[config.mk]
export PLATFORM = asap7
export DESIGN_NAME = seg7_scan_driver
export DESIGN_NICKNAME = d
export VERILOG_FILES = /design/src/rtl/seg7_pkg.sv /design/src/rtl/bcd_to_seg7.sv /design/src/rtl/seg7_scan_driver.sv
export SDC_FILE = /design/constraint.sdc
export NUM_CORES = 1
export LEC_CHECK = 0
export ABC_AREA = 1
export BUFFER_PORTS_ARGS = -buffer_cell BUFx2_ASAP7_75t_R
export CORE_UTILIZATION = 64
export CORNER = BC
export DETAILED_ROUTE_END_ITERATION = 7
export HOLD_SLACK_MARGIN = 8.0
export MAX_ROUTING_LAYER = M5
export PLACE_DENSITY_LB_ADDON = 0.15
export SYNTH_ARGS = -nofsm -noshare
export SYNTH_HDL_FRONTEND = slang
export SYNTH_SLANG_ARGS = --single-unit
[constraint.sdc]
# times in ps, capacitances in fF
create_clock -name clk -period 580 [get_ports clk]
set_input_delay 116 -clock clk [delete_from_list [all_inputs] [get_ports clk]]
set_output_delay 116 -clock clk [all_outputs]
set_load 0.5 [all_outputs]
[src/rtl/seg7_pkg.sv]
// seg7_pkg: shared definitions for the 7-segment scan driver.
//   NUM_DIGITS  - number of multiplexed digits
//   slot_t      - digit slot index
//   SEG_*       - segment patterns, bit order {g,f,e,d,c,b,a}, active-high
//   is_zero_digit - helper used by leading-zero suppression
package seg7_pkg;

  localparam int NUM_DIGITS = 4;

  typedef logic [1:0] slot_t;

  localparam logic [6:0] SEG_0    = 7'h3F;
  localparam logic [6:0] SEG_1    = 7'h06;
  localparam logic [6:0] SEG_2    = 7'h5B;
  localparam logic [6:0] SEG_3    = 7'h4F;
  localparam logic [6:0] SEG_4    = 7'h66;
  localparam logic [6:0] SEG_5    = 7'h6D;
  localparam logic [6:0] SEG_6    = 7'h7D;
  localparam logic [6:0] SEG_7    = 7'h07;
  localparam logic [6:0] SEG_8    = 7'h7F;
  localparam logic [6:0] SEG_9    = 7'h6F;
  localparam logic [6:0] SEG_DASH = 7'h40;
  localparam logic [6:0] SEG_OFF  = 7'h00;

  // A digit counts as zero only for the exact value 0; invalid codes are nonzero.
  function automatic logic is_zero_digit(input logic [3:0] d);
    return (d == 4'd0);
  endfunction

endpackage

[src/rtl/bcd_to_seg7.sv]
// bcd_to_seg7: combinational BCD to 7-segment decoder.
//   bcd - 4-bit digit value; 10..15 are shown as a dash
//   seg - segment pattern {g,f,e,d,c,b,a}, active-high
module bcd_to_seg7
  import seg7_pkg::*;
(
  input  logic [3:0] bcd,
  output logic [6:0] seg
);

  // Digit lookup; any non-BCD code maps to the dash pattern.
  always_comb begin
    seg = SEG_DASH;
    case (bcd)
      4'd0:    seg = SEG_0;
      4'd1:    seg = SEG_1;
      4'd2:    seg = SEG_2;
      4'd3:    seg = SEG_3;
      4'd4:    seg = SEG_4;
      4'd5:    seg = SEG_5;
      4'd6:    seg = SEG_6;
      4'd7:    seg = SEG_7;
      4'd8:    seg = SEG_8;
      4'd9:    seg = SEG_9;
      default: seg = SEG_DASH;
    endcase
  end

endmodule

[src/rtl/seg7_scan_driver.sv]
// seg7_scan_driver: time-multiplexed driver for a 4-digit common-segment
// 7-segment display. All four digits are captured into a shadow register once
// per frame so a frame never mixes old and new values; each digit slot starts
// with a short window where all digit enables are low to suppress ghosting.
//
// Parameters:
//   CLK_DIV      - clk cycles per digit slot (>= 2)
//   BLANK_CYCLES - cycles at slot start with digit_en low (< CLK_DIV)
// Ports:
//   clk         - system clock
//   reset_n     - asynchronous active-low reset
//   units..thousands - BCD digits 0..3 (units is the LSD)
//   digit_en    - one-hot digit select, active-high
//   seg         - segments {g,f,e,d,c,b,a}, active-high
//   frame_start - one-cycle pulse on each shadow load
// Build option:
//   SEG7_LEADING_ZERO_BLANK_EN - blank leading zero digits 3..1
module seg7_scan_driver
  import seg7_pkg::*;
#(
  parameter int CLK_DIV      = 1000,
  parameter int BLANK_CYCLES = 2
) (
  input  logic       clk,
  input  logic       reset_n,
  input  logic [3:0] units,
  input  logic [3:0] tens,
  input  logic [3:0] hundreds,
  input  logic [3:0] thousands,
  output logic [3:0] digit_en,
  output logic [6:0] seg,
  output logic       frame_start
);

  localparam int CNT_W = $clog2(CLK_DIV);
  localparam logic [CNT_W-1:0] DIV_MAX = CNT_W'(CLK_DIV - 1);

  logic [CNT_W-1:0] div_cnt_r;
  slot_t            slot_r;
  logic [15:0]      shadow_r;       // {d3,d2,d1,d0}
  logic [3:0]       digit_en_r;
  logic [6:0]       seg_r;
  logic             frame_start_r;

  logic             tick_s;
  logic             frame_end_s;
  logic [CNT_W-1:0] div_nxt_s;
  slot_t            slot_nxt_s;
  logic [15:0]      shadow_nxt_s;
  logic [3:0]       digit_nxt_s;
  logic [6:0]       seg_dec_s;
  logic             suppress_s;
  logic             blank_win_s;
  logic [3:0]       digit_en_nxt_s;
  logic [6:0]       seg_nxt_s;

  // Next-state of prescaler, slot counter and shadow; outputs are derived from
  // these so the registered outputs line up with the internal state.
  always_comb begin
    tick_s      = (div_cnt_r == DIV_MAX);
    frame_end_s = tick_s && (slot_r == 2'd3);
    if (tick_s) begin
      div_nxt_s  = {CNT_W{1'b0}};
      slot_nxt_s = slot_r + 2'd1;
    end else begin
      div_nxt_s  = div_cnt_r + CNT_W'(1);
      slot_nxt_s = slot_r;
    end
    if (frame_end_s) begin
      shadow_nxt_s = {thousands, hundreds, tens, units};
    end else begin
      shadow_nxt_s = shadow_r;
    end
  end

  // Pick the shadow digit belonging to the upcoming slot.
  always_comb begin
    digit_nxt_s = shadow_nxt_s[3:0];
    case (slot_nxt_s)
      2'd0:    digit_nxt_s = shadow_nxt_s[3:0];
      2'd1:    digit_nxt_s = shadow_nxt_s[7:4];
      2'd2:    digit_nxt_s = shadow_nxt_s[11:8];
      2'd3:    digit_nxt_s = shadow_nxt_s[15:12];
      default: digit_nxt_s = shadow_nxt_s[3:0];
    endcase
  end

  bcd_to_seg7 u_dec (
    .bcd (digit_nxt_s),
    .seg (seg_dec_s)
  );

`ifdef SEG7_LEADING_ZERO_BLANK_EN
  logic z1_s;
  logic z2_s;
  logic z3_s;

  // A digit is suppressed only when it and every more significant digit are zero.
  always_comb begin
    z1_s       = is_zero_digit(shadow_nxt_s[7:4]);
    z2_s       = is_zero_digit(shadow_nxt_s[11:8]);
    z3_s       = is_zero_digit(shadow_nxt_s[15:12]);
    suppress_s = 1'b0;
    case (slot_nxt_s)
      2'd3:    suppress_s = z3_s;
      2'd2:    suppress_s = z3_s & z2_s;
      2'd1:    suppress_s = z3_s & z2_s & z1_s;
      default: suppress_s = 1'b0;
    endcase
  end
`else
  // All digits, including zeros, are always shown.
  always_comb begin
    suppress_s = 1'b0;
  end
`endif

  // Blank window at the start of each slot (absent when BLANK_CYCLES is 0).
  if (BLANK_CYCLES == 0) begin : g_no_blank
    assign blank_win_s = 1'b0;
  end else begin : g_blank
    localparam logic [CNT_W-1:0] BLANK_LIM = CNT_W'(BLANK_CYCLES);
    assign blank_win_s = (div_nxt_s < BLANK_LIM);
  end

  // Output values for the next cycle; seg stays valid through the blank window.
  always_comb begin
    if (blank_win_s) begin
      digit_en_nxt_s = 4'b0000;
    end else begin
      digit_en_nxt_s = 4'b0001 << slot_nxt_s;
    end
    if (suppress_s) begin
      seg_nxt_s = SEG_OFF;
    end else begin
      seg_nxt_s = seg_dec_s;
    end
  end

  // State and output registers.
  always_ff @(posedge clk or negedge reset_n) begin
    if (!reset_n) begin
      div_cnt_r     <= {CNT_W{1'b0}};
      slot_r        <= 2'd0;
      shadow_r      <= 16'h0000;
      digit_en_r    <= 4'b0000;
      seg_r         <= SEG_OFF;
      frame_start_r <= 1'b0;
    end else begin
      div_cnt_r     <= div_nxt_s;
      slot_r        <= slot_nxt_s;
      shadow_r      <= shadow_nxt_s;
      digit_en_r    <= digit_en_nxt_s;
      seg_r         <= seg_nxt_s;
      frame_start_r <= frame_end_s;
    end
  end

  assign digit_en    = digit_en_r;
  assign seg         = seg_r;
  assign frame_start = frame_start_r;

endmodule

Yosys cells after proc, flatten, opt, wreduce, memory -nomap -nowiden
Memory sizes are Yosys's and may differ from the RTL's. A register that Yosys moved wholly into a read port is not among the register bits.
Cells that the tools add are included.
{"block": "totals", "reg_bits": 33, "romBits": 112, "output_inout_bits": 12, "n_memories": 1}
{"memory": "(name not given)", "words": 16, "width": 7, "read_ports": 1, "rd_clocked_by_memory_dff": 1, "wr": 0, "line_no": "bcd_to_seg7.sv:14", "text": "case (bcd)"}
{"block": "classes", "n_addsub": 2, "order_cmp": 1, "n_eq_ne": 5, "shifts": 1, "mux": 5, "n_reduce_logical": 3}
{"cell": "2-to-1 mux 16 bit", "n": 1}
{"cell": "case mux 4 bit (4 select lines)", "n": 1}
{"cell": "adder 10 x 1 -> 10 bit, second input constant", "n": 1}
{"cell": "== test 10 bit, second input constant", "n": 1}
{"cell": "< comparator 10 x 2 -> 1 bit, second input constant", "n": 1}
{"cell": "2-to-1 mux 10 bit", "n": 1}
{"cell": "== test 2 bit, second input constant", "n": 3}
{"cell": "2-to-1 mux 4 bit", "n": 1}
{"cell": "left shift 1 x 2 -> 4 bit, first input constant", "n": 1}
{"cell": "adder 2 x 1 -> 2 bit, second input constant", "n": 1}
{"cell": "== test 2 x 1 -> 1 bit, second input constant", "n": 1}
{"cell": "zero test 2 bit", "n": 1}
{"cell": "2-to-1 mux 2 bit", "n": 1}
{"cell": "logical AND 1 bit", "n": 1}
{"cell": "zero test 1 bit", "n": 1}

Logic depth before layout (Yosys ltp)
Gate-level depths: netlist of the first run.
{"block": "depth", "depth_word": 4, "depth_mapped": 16, "ltp_nobuf": 15}

Hierarchy
Synthesis of the first run repeated with hierarchy kept, for this count alone.
{"block": "hier_totals", "hier_cells": 264, "area_unflattened_um2": 38.068}
{"module": "seg7_scan_driver", "instances": 1, "cells_each": 240, "area_each_um2": 35.298}
{"module": "bcd_to_seg7", "instances": 1, "cells_each": 24, "area_each_um2": 2.770}

Least setup slack after synthesis of the first run
OpenSTA, ideal clock, no wires.
{"block": "synth_path", "kind": "register to register", "startpoint": "register div_cnt_r[3]", "endpoint": "register seg_r[4], in the netlist seg[4]", "arrival_time_ps": 258.9, "slack_ps": 306.4, "path_stages_with_launch": 15, "cell_sequence": "DFFASRHQNx1 -> INVx4 -> NOR2x1 -> NAND2x2 -> INVx2 -> NAND3x1 -> NAND2x1 -> NAND2x1 -> NOR2x2 -> NOR2x2 -> NAND2x2 -> INVx5 -> NAND2x2 -> NAND2x2 -> AND3x4"}
{"block": "synth_via", "elab_chain_len": 4, "word_cells_on_any_way": 9}
{"item": "from (decl)", "line_no": "seg7_scan_driver.sv:38", "text": "logic [CNT_W-1:0] div_cnt_r;"}
{"item": "from (signal assigned)", "line_no": "seg7_scan_driver.sv:143", "text": "div_cnt_r <= {CNT_W{1'b0}};"}
{"item": "from (signal assigned)", "line_no": "seg7_scan_driver.sv:150", "text": "div_cnt_r <= div_nxt_s;"}
{"item": "== test 10 bit (*)", "line_no": "seg7_scan_driver.sv:60", "text": "tick_s = (div_cnt_r == DIV_MAX);"}
{"item": "2-to-1 mux 2 bit or logical AND 1 bit (tied branches)", "line_no": "seg7_scan_driver.sv:62, seg7_scan_driver.sv:61"}
{"item": "== test 2 bit (tied with other cells)", "line_no": "seg7_scan_driver.sv:79", "text": "case (slot_nxt_s)"}
{"item": "case mux 4 bit (4 select lines) (*)", "line_no": "seg7_scan_driver.sv:79"}
{"item": "to (decl)", "line_no": "seg7_scan_driver.sv:42", "text": "logic [6:0] seg_r;"}
Mark *: on every way between the ends. The rest lies on a longest branch, timed or not.

Final worst setup path of the first run
{"block": "layout_path", "startpoint": "register slot_r[0]", "endpoint": "register seg_r[4], in the netlist seg[4]"}
{"block": "layout_via", "elab_chain_len": 4, "word_cells_on_any_way": 10}
{"item": "from (decl)", "line_no": "seg7_scan_driver.sv:39", "text": "slot_t slot_r;"}
{"item": "from (signal assigned)", "line_no": "seg7_scan_driver.sv:151", "text": "slot_r <= slot_nxt_s;"}
{"item": "adder 2 x 1 -> 2 bit or == test 2 bit (tied branches)", "line_no": "seg7_scan_driver.sv:64, seg7_scan_driver.sv:61"}
{"item": "2-to-1 mux 2 bit or logical AND 1 bit (tied branches)", "line_no": "seg7_scan_driver.sv:62, seg7_scan_driver.sv:61"}
{"item": "== test 2 bit (tied with other cells)", "line_no": "seg7_scan_driver.sv:79"}
{"item": "case mux 4 bit (4 select lines) (*)", "line_no": "seg7_scan_driver.sv:79"}
Marks and branches as above.

==> flow_summary.ini, run 1 <==
[worst_setup_path]
worst_setup_path_start_kind = flop
max_stage_delay_ps = 76
rrSetupSlack_ps = 238
path_cells = NOR2x1 > INVx1 > OAI21x1 > NAND2x1 > NOR2x2 > NOR2x2 > NAND2x2 > INVx5 > NAND2x2 > NAND2x2 > AND3x4
cp_data_arrival_time_ps = 368
reg2regPathDepth = 11
crit_top_cell = NAND2x2
end_kind = flop
critPathTopFamily = simple AND/OR/NAND/NOR gates
crit_type = flop to flop
reg2reg_from = slot_r[0]$_DFF_PN0_
critPathSlowestCell = INVx1
critPathRequiredTime_ps = 606
rr_endpoint = seg[4]$_DFF_PN0_
worstPathMaxFanout = 12
path_buf_inv = 2

[pwr]
peakVddDrop_uv = 1140
power_frac_seq = 0.506
p_per_area_nw_per_um2 = 3000
combPwrFrac = 0.062
clkPwrFrac = 0.432
leakage_nw = 22.1
internal-power_mw = 0.0914
power.switching_mw = 0.0380
switching_share = 0.294

[timing]
setup_viol_count_final = 0
clock.fmax_mhz = 2930
fin_crit_sh = 0.589
worst_pin_slew_ps = 140
grt_setup_unrepaired = no
report.final.slew_viol_count = 0
skew_ps = 3.79
setup_tns_ps = 0
max-slew-margin-rel = 0.564
final-hold-violation-count = 0
fin_hold_ws_ps = 43.7
layout_min_cycle_time_ps = 342

[global_route]
grt_max_degree = 41
grt.total_usage = 0.104
grt_overflow = 0
first_global_vias = 2027
grt_pass1_wl_um = 915

[min_path]
holdPathStages = 0
min_from = div_cnt_r[0]$_DFF_PN0_
hold_class = flop to flop
hold_end = div_cnt_r[0]$_DFF_PN0_

[floorplan]
die_h_um = 9.68
boundaryPins = 30
die_x_um = 9.68
row_count = 28
core-area_sq_um = 57.6
initial_core_util = 0.657
fp.dieArea_sq_um = 93.8

[layout]
nets = 346
insertedDiodeCount = 0
layout-drive-gt1-share = 0.292
syn_to_final_growth_pct = 14.4

[synthesis]
synth_area_sq_um = 37.8
synth-seq-cells = 40
syn_inst = 259
syn_avg_cell_area_sq_um = 0.146
ys_types = 28
synth_xor_area_frac = 0.0216
synth_comb_area_leader = simple AND/OR/NAND/NOR gates
synth-simple-area-share = 0.360
synth_compound_area_frac = 0.126
yosys.area_share.adder = 0
ys_seq_area_frac = 0.401
ys.warnings.count = 1

[clock_tree]
cts_tree = built
clockBufferDepth = 2
hold_buffers = 0
htreeDepth = 2
clkSinkCount = 40
clk_latency_ps = 38
cts_resized = 0
numCtsBuffers = 5
root_buffer = BUFx2
path_clk_slew_ps = 25
post_cts.repair.setup_buffers = 0

[placement]
gp_congestion = 0.587
detailed_place_hpwl_um = 460
io_buffers = 29

[drt]
drc = 0
postRouteAntennaNets = 0
via_per_inst = 5.71
vias = 2199
dr.pass1.iters = 4
drt_iter0_markers = 30
wl_per_cell_um = 1.43
routed_wirelength_um = 552

[job]
drv_cap = 0

[run_status]
outcome = finished, final reports clean
## worst max path at each step
stage | end | startpoint | cells past startpoint
global placement | seg[4]$_DFF_PN0_ | slot_r[0]$_DFF_PN0_ | 11
global route | seg[4]$_DFF_PN0_ | slot_r[1]$_DFF_PN0_ | 11
finish | seg[4]$_DFF_PN0_ | slot_r[0]$_DFF_PN0_ | 11
floorplan | seg[4]$_DFF_PN0_ | div_cnt_r[3]$_DFF_PN0_ | 14
detailed placement | seg[4]$_DFF_PN0_ | slot_r[0]$_DFF_PN0_ | 11
CTS | seg[4]$_DFF_PN0_ | slot_r[0]$_DFF_PN0_ | 11
## Yosys cell counts
| master | n | area, sq um |
|---|---|---|
| INVx1 | 44 | 1.92 |
| XOR2x1 | 1 | 0.175 |
| AO21x1 | 2 | 0.175 |
| NAND3x2 | 2 | 0.583 |
| BUFx3 | 2 | 0.175 |
| INVx2 | 3 | 0.175 |
| AO21x2 | 2 | 0.204 |
| INVx5 | 2 | 0.204 |
| OAI21x1 | 21 | 2.45 |
| NAND2x2 | 20 | 2.92 |
| AOI21x1 | 14 | 1.63 |
| NOR2x1 | 26 | 2.27 |
| INVx3 | 3 | 0.219 |
| NAND3x1 | 10 | 1.60 |
| OR3x1 | 2 | 0.175 |
| BUFx4 | 1 | 0.102 |
| INVx4 | 2 | 0.175 |
| OR4x1 | 2 | 0.204 |
| XOR2x2 | 4 | 0.642 |
| DFFASRHQNx1 | 40 | 15.2 |
| NAND2x1 | 19 | 1.66 |
| AND3x1 | 6 | 0.525 |
| TIEHIx1 | 1 | 0.0437 |
| NOR3x1 | 6 | 0.962 |
| AND3x4 | 1 | 0.204 |
| BUFx6f | 3 | 0.437 |
| NOR2x2 | 17 | 2.48 |
| OA21x2 | 3 | 0.306 |
## power by group through the flow
stage | Clock [mW] | Combinational, mW | Sequential (mW)
5_1_grt | 0.0590 | 0.00859 | 0.0656
3_5_place_dp | 0 | 0.00796 | 0.0678
2_1_floorplan | 0 | 0.00306 | 0.0677
6_report | 0.0559 | 0.00804 | 0.0656
4_1_cts | 0.0565 | 0.00797 | 0.0655
3_3_place_gp | 0 | 0.00798 | 0.0678
## area by class of cell
class	count	area, sq um
Inverter	54	2.70
Clock buffer	8	0.685
Multi-Input combinational cell	158	19.2
Sequential cell	40	15.2
Fill cell	301	14.3
Timing Repair Buffer	29	2.11
Tap cell	56	1.63
Tie cell	40	1.75
## through the flow
step                      area, sq um  setup slack [ps]  instances  power (mW)  utilization
after global routing             43.2               227        385       0.133        0.751
after CTS                        43.2               240        385       0.130        0.751
final                            43.2               238        385       0.129        0.751
after global placement           42.5               247        377      0.0758        0.739
after floorplan                  39.5               306        298      0.0708            -
after detailed placement         42.5               244        377      0.0757        0.739
## worst register-to-register path: cells and delay by family (launching register included)
family | cells | stage delay (ps)
compound gates | 1 | 15
buf+inv | 2 | 88
flops | 1 | 65
simple gates | 8 | 162
## layout by cell type (no fill, tap or decap)
cell	instances
NAND2x1	19
NAND3x2	2
TIEHIx1	40
XOR2x2	4
INVx5	2
NAND3x1	10
OAI21x1	21
OR3x1	2
INVx4	2
INVx2	3
DFFASRHQNx1	40
NAND2x2	20
AO21x1	2
BUFx8	1
AO21x2	2
OA21x2	3
NOR2x1	26
BUFx2	36
AOI21x1	14
NOR2x2	17
OR4x1	2
INVx3	3
XOR2x1	1
INVx1	44
NOR3x1	6
AND3x4	1
AND3x1	6
## layer usage
layer  wire [um]  up-vias  share of wire  global-route usage
M2           215     1201           0.39               0.192
M1             -      883              -                   -
M3           269       98           0.49               0.154
M5            15        0          0.027              0.0202
M7             0        -              0                   -
M6             0        0              0                   -
M4            51       17          0.092              0.0257
## flip-flops by register name, summed over array words and instances, names as in the netlist
name	count
shadow_r	16
div_cnt_r	10
seg	7
digit_en	4
slot_r	2
frame_start	1
## cell families (layout without fill, tap and decap cells)
family,count (synthesis),after routing
AOI/OAI and AO/OA,42,42
xor gates and xnor gates,5,5
buffers and inverters,60,91
DFF,40,40
other,1,40
and+or+nand+nor,111,111
(Power assumes the default switching activity.)
==> run 2, diff against run 1 <==
Settings changed: ABC_AREA 1 to 0, CORE_UTILIZATION 64 to 52.
Clock period 580 ps to 290 ps, I/O delays scaled along.
==> flow_summary.ini, run 2 <==
[run_status]
outcome = finished, final reports clean

[layout]
mostFrequentLayoutCells = DFFASRHQNx1 (40), TIEHIx1 (40), BUFx2 (35)
final.fill_count = 292
fin_util = 0.670
insertedDiodeCount = 0
nets = 296
top_register = shadow_r
fin_area_sq_um = 36.9
syn_to_final_growth_pct = 21.8
layout-drive-gt1-share = 0.367
largest_reg_flops = 16

[timing]
final-hold-violation-count = 0
fin_hold_ws_ps = 30.3
setup_tns_ps = 0
worst_pin_slew_ps = 128
report.final.slew_viol_count = 0
max-slew-margin-rel = 0.601
setup_viol_count_final = 0
fin_crit_sh = 0.953
skew_ps = 3.44
layout_min_cycle_time_ps = 276
grt_setup_unrepaired = no
clock.fmax_mhz = 3620

[pwr]
p_per_area_nw_per_um2 = 6970
leakage_nw = 20.3
peakVddDrop_uv = 2230

[min_path]
min_from = hundreds[0]
hold_class = primary input to flop

[worst_setup_path]
worstPathMaxFanout = 9
reg2reg_from = div_cnt_r[1]$_DFF_PN0_
worst_setup_path_start_kind = flop
critPathTopFamily = compound AO/OA/AOI/OAI gates
cp-startpoint = div_cnt_r[1]$_DFF_PN0_
crit_type = flop to flop
cp_data_arrival_time_ps = 312
crit_top_cell = OA211x2
max_stage_delay_ps = 58
path_buf_inv = 1
end_kind = flop
critPathSlowestCell = DFFASRHQNx1
path_cells = NOR3x1 > AND5x2 > XNOR2x2 > INVx3 > OA211x2 > AO221x2 > OA211x2 > OA22x2
critPathRequiredTime_ps = 326

[synthesis]
ys.warnings.count = 1
synth_top_cells_by_count = DFFASRHQNx1 (40), NAND2x1 (29), OA21x2 (24)
ys_seq_area_frac = 0.500
synth_area_sq_um = 30.3
yosys.area_share.adder = 0
async_flop_share = 1.00
syn_avg_cell_area_sq_um = 0.154
synthFlopType = DFFASRHQNx1
synth-simple-area-share = 0.239
synth_top_area_frac = 0.500
synth_comb_area_leader = simple AND/OR/NAND/NOR gates
synthTopCellsByArea = DFFASRHQNx1 (50%), NAND2x1 (8.4%), OA21x2 (8.1%)
ys_types = 34
synth-seq-cells = 40
yosysMostFrequentCell = DFFASRHQNx1
synth_compound_area_frac = 0.181
yosys.area.top_type = DFFASRHQNx1
syn_inst = 197
synth_xor_area_frac = 0.0212

[clock_tree]
numCtsBuffers = 5
post_cts.repair.setup_buffers = 0
cts_tree = built
clk_latency_ps = 39
root_buffer = BUFx2
path_clk_slew_ps = 26
clockBufferDepth = 2
clkSinkCount = 40
htreeDepth = 2

[floorplan]
fp.dieArea_sq_um = 92.8
die_h_um = 9.63
boundaryPins = 30
initial_core_util = 0.550
row_count = 27
core-area_sq_um = 55.1
die_x_um = 9.63

[drt]
via_per_inst = 5.95
routed_wirelength_um = 479
drt_iter0_markers = 70
vias = 1977
wl_per_cell_um = 1.44
dr.pass1.iters = 3
postRouteAntennaNets = 0
drc = 0

[global_route]
grt_max_degree = 41
first_global_vias = 1855
grt_overflow = 0
grt.total_usage = 0.0931
grt_pass1_wl_um = 829

[placement]
placedInstanceArea_sq_um = 36.2
gp_congestion = 0.553
detailed_place_hpwl_um = 372
io_buffers = 29

[job]
drv_cap = 0
run 2: cell types whose count changed after synthesis, sizes merged, moves of 10 or more:
cell | previous run | this run
OA21 | 3 | 24
AOI21 | 14 | 1
INV | 54 | 22
NOR2 | 43 | 4
NAND3 | 12 | 1
NAND2 | 39 | 29
OAI21 | 21 | 4
run 2: stage by stage:
stage | total power, mW | instances | setup slack (ps)
6_report | 0.257 | 332 | 13.7
3_3_place_gp | 0.146 | 325 | 14.1
4_1_cts | 0.258 | 332 | 5.62
3_5_place_dp | 0.146 | 325 | 10.2
5_1_grt | 0.266 | 332 | 7.26
2_1_floorplan | 0.137 | 236 | 22.2
run 2: routing by layer:
| metal | wire length, um | part of all wire | track usage | vias to the layer above |
|---|---|---|---|---|
| M1 | - | - | - | 791 |
| M2 | 202 | 0.42 | 0.175 | 1066 |
| M3 | 222 | 0.46 | 0.131 | 104 |
| M4 | 42 | 0.088 | 0.0240 | 16 |
| M5 | 12 | 0.025 | 0.0227 | 0 |
| M6 | 0 | 0 | - | 0 |
| M7 | 0 | 0 | - | - |
run 2: what timing repair did:
item                                    CTS  global route
hold buffers                              0             0
endpoints found under the setup margin    0             1
gates resized for setup                   0             1
run 2: where the power goes:
group | total, mW | internal [mW] | switching (mW) | leakage (nW)
logic | 0.0144 | 0.00396 | 0.0104 | 15.5
registers | 0.128 | 0.128 | 0 | 4.30
clock network | 0.115 | 0.0510 | 0.0643 | 0.489
run 2: logic make-up (layout without fill, tap and decap cells):
family                    count (synthesis)  count (layout)
other                                     1              40
and+or+nand+nor                          73              73
DFF                                      40              40
AOI/OAI and AO/OA                        49              49
xor gates and xnor gates                  4               4
buffers and inverters                    30              72
run 2: cell type report:
type,count,area (sq um),area share
sequential,40,15.2,0.411
multi-input combinational,126,13.4,0.362
clock buffer,7,0.671,0.0182
inverter,22,0.991,0.0268
tie,40,1.75,0.0474
tap,54,1.57,0.0426
timing repair buffer,43,3.40,0.0920
run 2: worst paths after layout:
| check | to | slack (ps) | depth (start not counted) |
|---|---|---|---|
| min in group asynchronous | frame_start$_DFF_PN0_ | 37 | 1 |
| hold / removal | shadow_r[8]$_DFF_PN0_ | 30 | 2 |
| hold reg to reg | shadow_r[10]$_DFF_PN0_ | 47 | 2 |
| max in group asynchronous | div_cnt_r[6]$_DFF_PN0_ | 224 | 1 |
| setup / recovery | seg[5]$_DFF_PN0_ | 14 | 8 |
| setup reg to reg | seg[5]$_DFF_PN0_ | 14 | 8 |
==> run 3, diff against run 2 <==
Settings changed: CELL_PAD_IN_SITES_DETAIL_PLACEMENT from default to 1, CELL_PAD_IN_SITES_GLOBAL_PLACEMENT from default to 1, CORE_UTILIZATION 52 to 50, SYNTH_HIERARCHICAL from default to 1, SYNTH_MINIMUM_KEEP_SIZE from default to 0.
Clock period 290 ps to 350 ps, I/O delays scaled along.
==> flow_summary.ini, run 3 <==
[layout]
mostFrequentLayoutCells = DFFASRHQNx1 (40), TIEHIx1 (40), BUFx2 (36)
syn_to_final_growth_pct = 16.9
layout-drive-gt1-share = 0.339
nets = 291
insertedDiodeCount = 0
final.fill_count = 446
top_register = shadow_r
largest_reg_flops = 16

[drt]
routed_wirelength_um = 509
wl_per_cell_um = 1.54
vias = 1922
drt_iter0_markers = 40
dr.pass1.iters = 2
postRouteAntennaNets = 0
via_per_inst = 5.82
drc = 0

[clock_tree]
root_buffer = BUFx2
htreeDepth = 2
cts_tree = built
path_clk_slew_ps = 27
clkSinkCount = 40
numCtsBuffers = 5
clockBufferDepth = 2
post_cts.repair.setup_buffers = 0
cts_resized = 0
hold_buffers = 0
clk_latency_ps = 39

[worst_setup_path]
end_kind = flop
max_stage_delay_ps = 62
worstPathMaxFanout = 13
critPathSlowestCell = OR5x1
crit_top_cell = OR4x2
critPathRequiredTime_ps = 376
worst_setup_path_start_kind = flop
cp_data_arrival_time_ps = 349
crit_type = flop to flop
path_cells = OR4x2 > OR5x1 > OA211x2 > OR4x2 > OR2x6 > NAND2x1 > AND4x2

[timing]
max-slew-margin-rel = 0.590
worst_pin_slew_ps = 131
setup_tns_ps = 0
fin_hold_ws_ps = 42.2
clock.fmax_mhz = 3100
fin_crit_sh = 0.921
skew_ps = 3.31
report.final.slew_viol_count = 0
layout_min_cycle_time_ps = 322
grt_setup_unrepaired = no
final-hold-violation-count = 0
setup_viol_count_final = 0

[synthesis]
ys.warnings.count = 33
async_flop_share = 1.00
synth_area_sq_um = 30.4
ys_types = 35
synth_top_cells_by_count = DFFASRHQNx1 (40), INVx1 (31), NAND2x1 (25)
synthFlopType = DFFASRHQNx1
syn_inst = 205
synth-seq-cells = 40
ys_seq_area_frac = 0.499
synthTopCellsByArea = DFFASRHQNx1 (50%), NAND2x1 (7.2%), OA21x2 (6.4%)
yosysMostFrequentCell = DFFASRHQNx1
synth_top_area_frac = 0.499
yosys.area.top_type = DFFASRHQNx1
syn_avg_cell_area_sq_um = 0.148

[floorplan]
fp.dieArea_sq_um = 96.0
core-area_sq_um = 58.4
initial_core_util = 0.521
row_count = 28
boundaryPins = 30
die_x_um = 9.80
die_h_um = 9.80

[min_path]
hold_class = primary input to flop

[global_route]
grt.total_usage = 0.0910
first_global_vias = 1906
grt_overflow = 0
grt_pass1_wl_um = 868
grt_max_degree = 41

[pwr]
leakage_nw = 18.6
peakVddDrop_uv = 1420
p_per_area_nw_per_um2 = 5920

[placement]
io_buffers = 29
gp_congestion = 0.615
detailed_place_hpwl_um = 382

[job]
drv_cap = 0

[run_status]
outcome = finished, final reports clean
-- run 3: cell types whose count changed in the layout (fill, tap and decap cells not counted), sizes merged, moves of 2 or more --
cell	delta
INV	+11
NAND2	-4
AO21	-3
OR3	-3
AND3	+14
OAI22	-2
OA21	-5
BUF	-9
OR2	+3
NOR2	-3
-- run 3: final timing paths --
| kind | endpoint | cells past startpoint | slack (ps) | startpoint |
|---|---|---|---|---|
| setup / recovery | seg[3]$_DFF_PN0_ | 7 | 28 | div_cnt_r[8]$_DFF_PN0_ |
| hold / removal | shadow_r[5]$_DFF_PN0_ | 2 | 42 | tens[1] |
| setup reg to reg | seg[3]$_DFF_PN0_ | 7 | 28 | div_cnt_r[8]$_DFF_PN0_ |
| hold reg to reg | shadow_r[3]$_DFF_PN0_ | 2 | 47 | shadow_r[3]$_DFF_PN0_ |
| max in group asynchronous | shadow_r[2]$_DFF_PN0_ | 1 | 271 | reset_n |
| min in group asynchronous | shadow_r[12]$_DFF_PN0_ | 1 | 46 | reset_n |
-- run 3: report_power, final --
group | leakage [nW] | switching (mW) | total [mW] | internal, mW
logic | 13.9 | 0.00857 | 0.0118 | 0.00325
clock network | 0.457 | 0.0535 | 0.0929 | 0.0394
registers | 4.30 | 0 | 0.106 | 0.106
total | 18.6 | 0.0621 | 0.211 | 0.149
-- run 3: per-layer routing --
| metal | wire length (um) | global-route usage | up-vias |
|---|---|---|---|
| M7 | 0 | - | - |
| M6 | 0 | - | 0 |
| M5 | 14 | 0.0227 | 0 |
| M4 | 23 | 0.0222 | 15 |
| M3 | 256 | 0.139 | 69 |
| M2 | 214 | 0.158 | 1068 |
| M1 | - | - | 770 |
-- run 3: cell families (layout without fill, tap and decap cells) --
logic type | after synthesis | count (layout) | share of synthesized area
flops | 40 | 40 | 0.499
buf+inv | 44 | 74 | 0.0930
compound gates | 35 | 35 | 0.126
xor+xnor | 5 | 5 | 0.0269
other cells | 1 | 40 | 0.00144
simple gates | 80 | 80 | 0.254
-- run 3: area by class of cell --
| type | instances | area, sq um | area share |
|---|---|---|---|
| tie cells | 40 | 1.75 | 0.0492 |
| repair buffers | 33 | 2.46 | 0.0693 |
| flip-flops and latches | 40 | 15.2 | 0.427 |
| inverters | 33 | 1.49 | 0.0418 |
| multi-input cells | 120 | 12.4 | 0.348 |
| well taps | 56 | 1.63 | 0.0459 |
| clock buffers | 8 | 0.685 | 0.0193 |
-- run 3: critical path: cells and delay by family, from the launching register on --
family | cells | cell delay (ps)
simple gates | 6 | 211
compound gates | 1 | 37
flops | 1 | 59
-- run 3: through the flow --
step | setup WS (ps) | total power [mW] | std cells | cell area, sq um | utilization
2_1_floorplan | 42.4 | 0.113 | 244 | 32.1 | -
3_5_place_dp | 32.5 | 0.121 | 322 | 34.9 | 0.597
5_1_grt | 17.1 | 0.218 | 330 | 35.5 | 0.609
6_report | 27.5 | 0.211 | 330 | 35.5 | 0.609
3_3_place_gp | 36.5 | 0.121 | 322 | 34.9 | 0.597
4_1_cts | 27.4 | 0.211 | 330 | 35.5 | 0.609
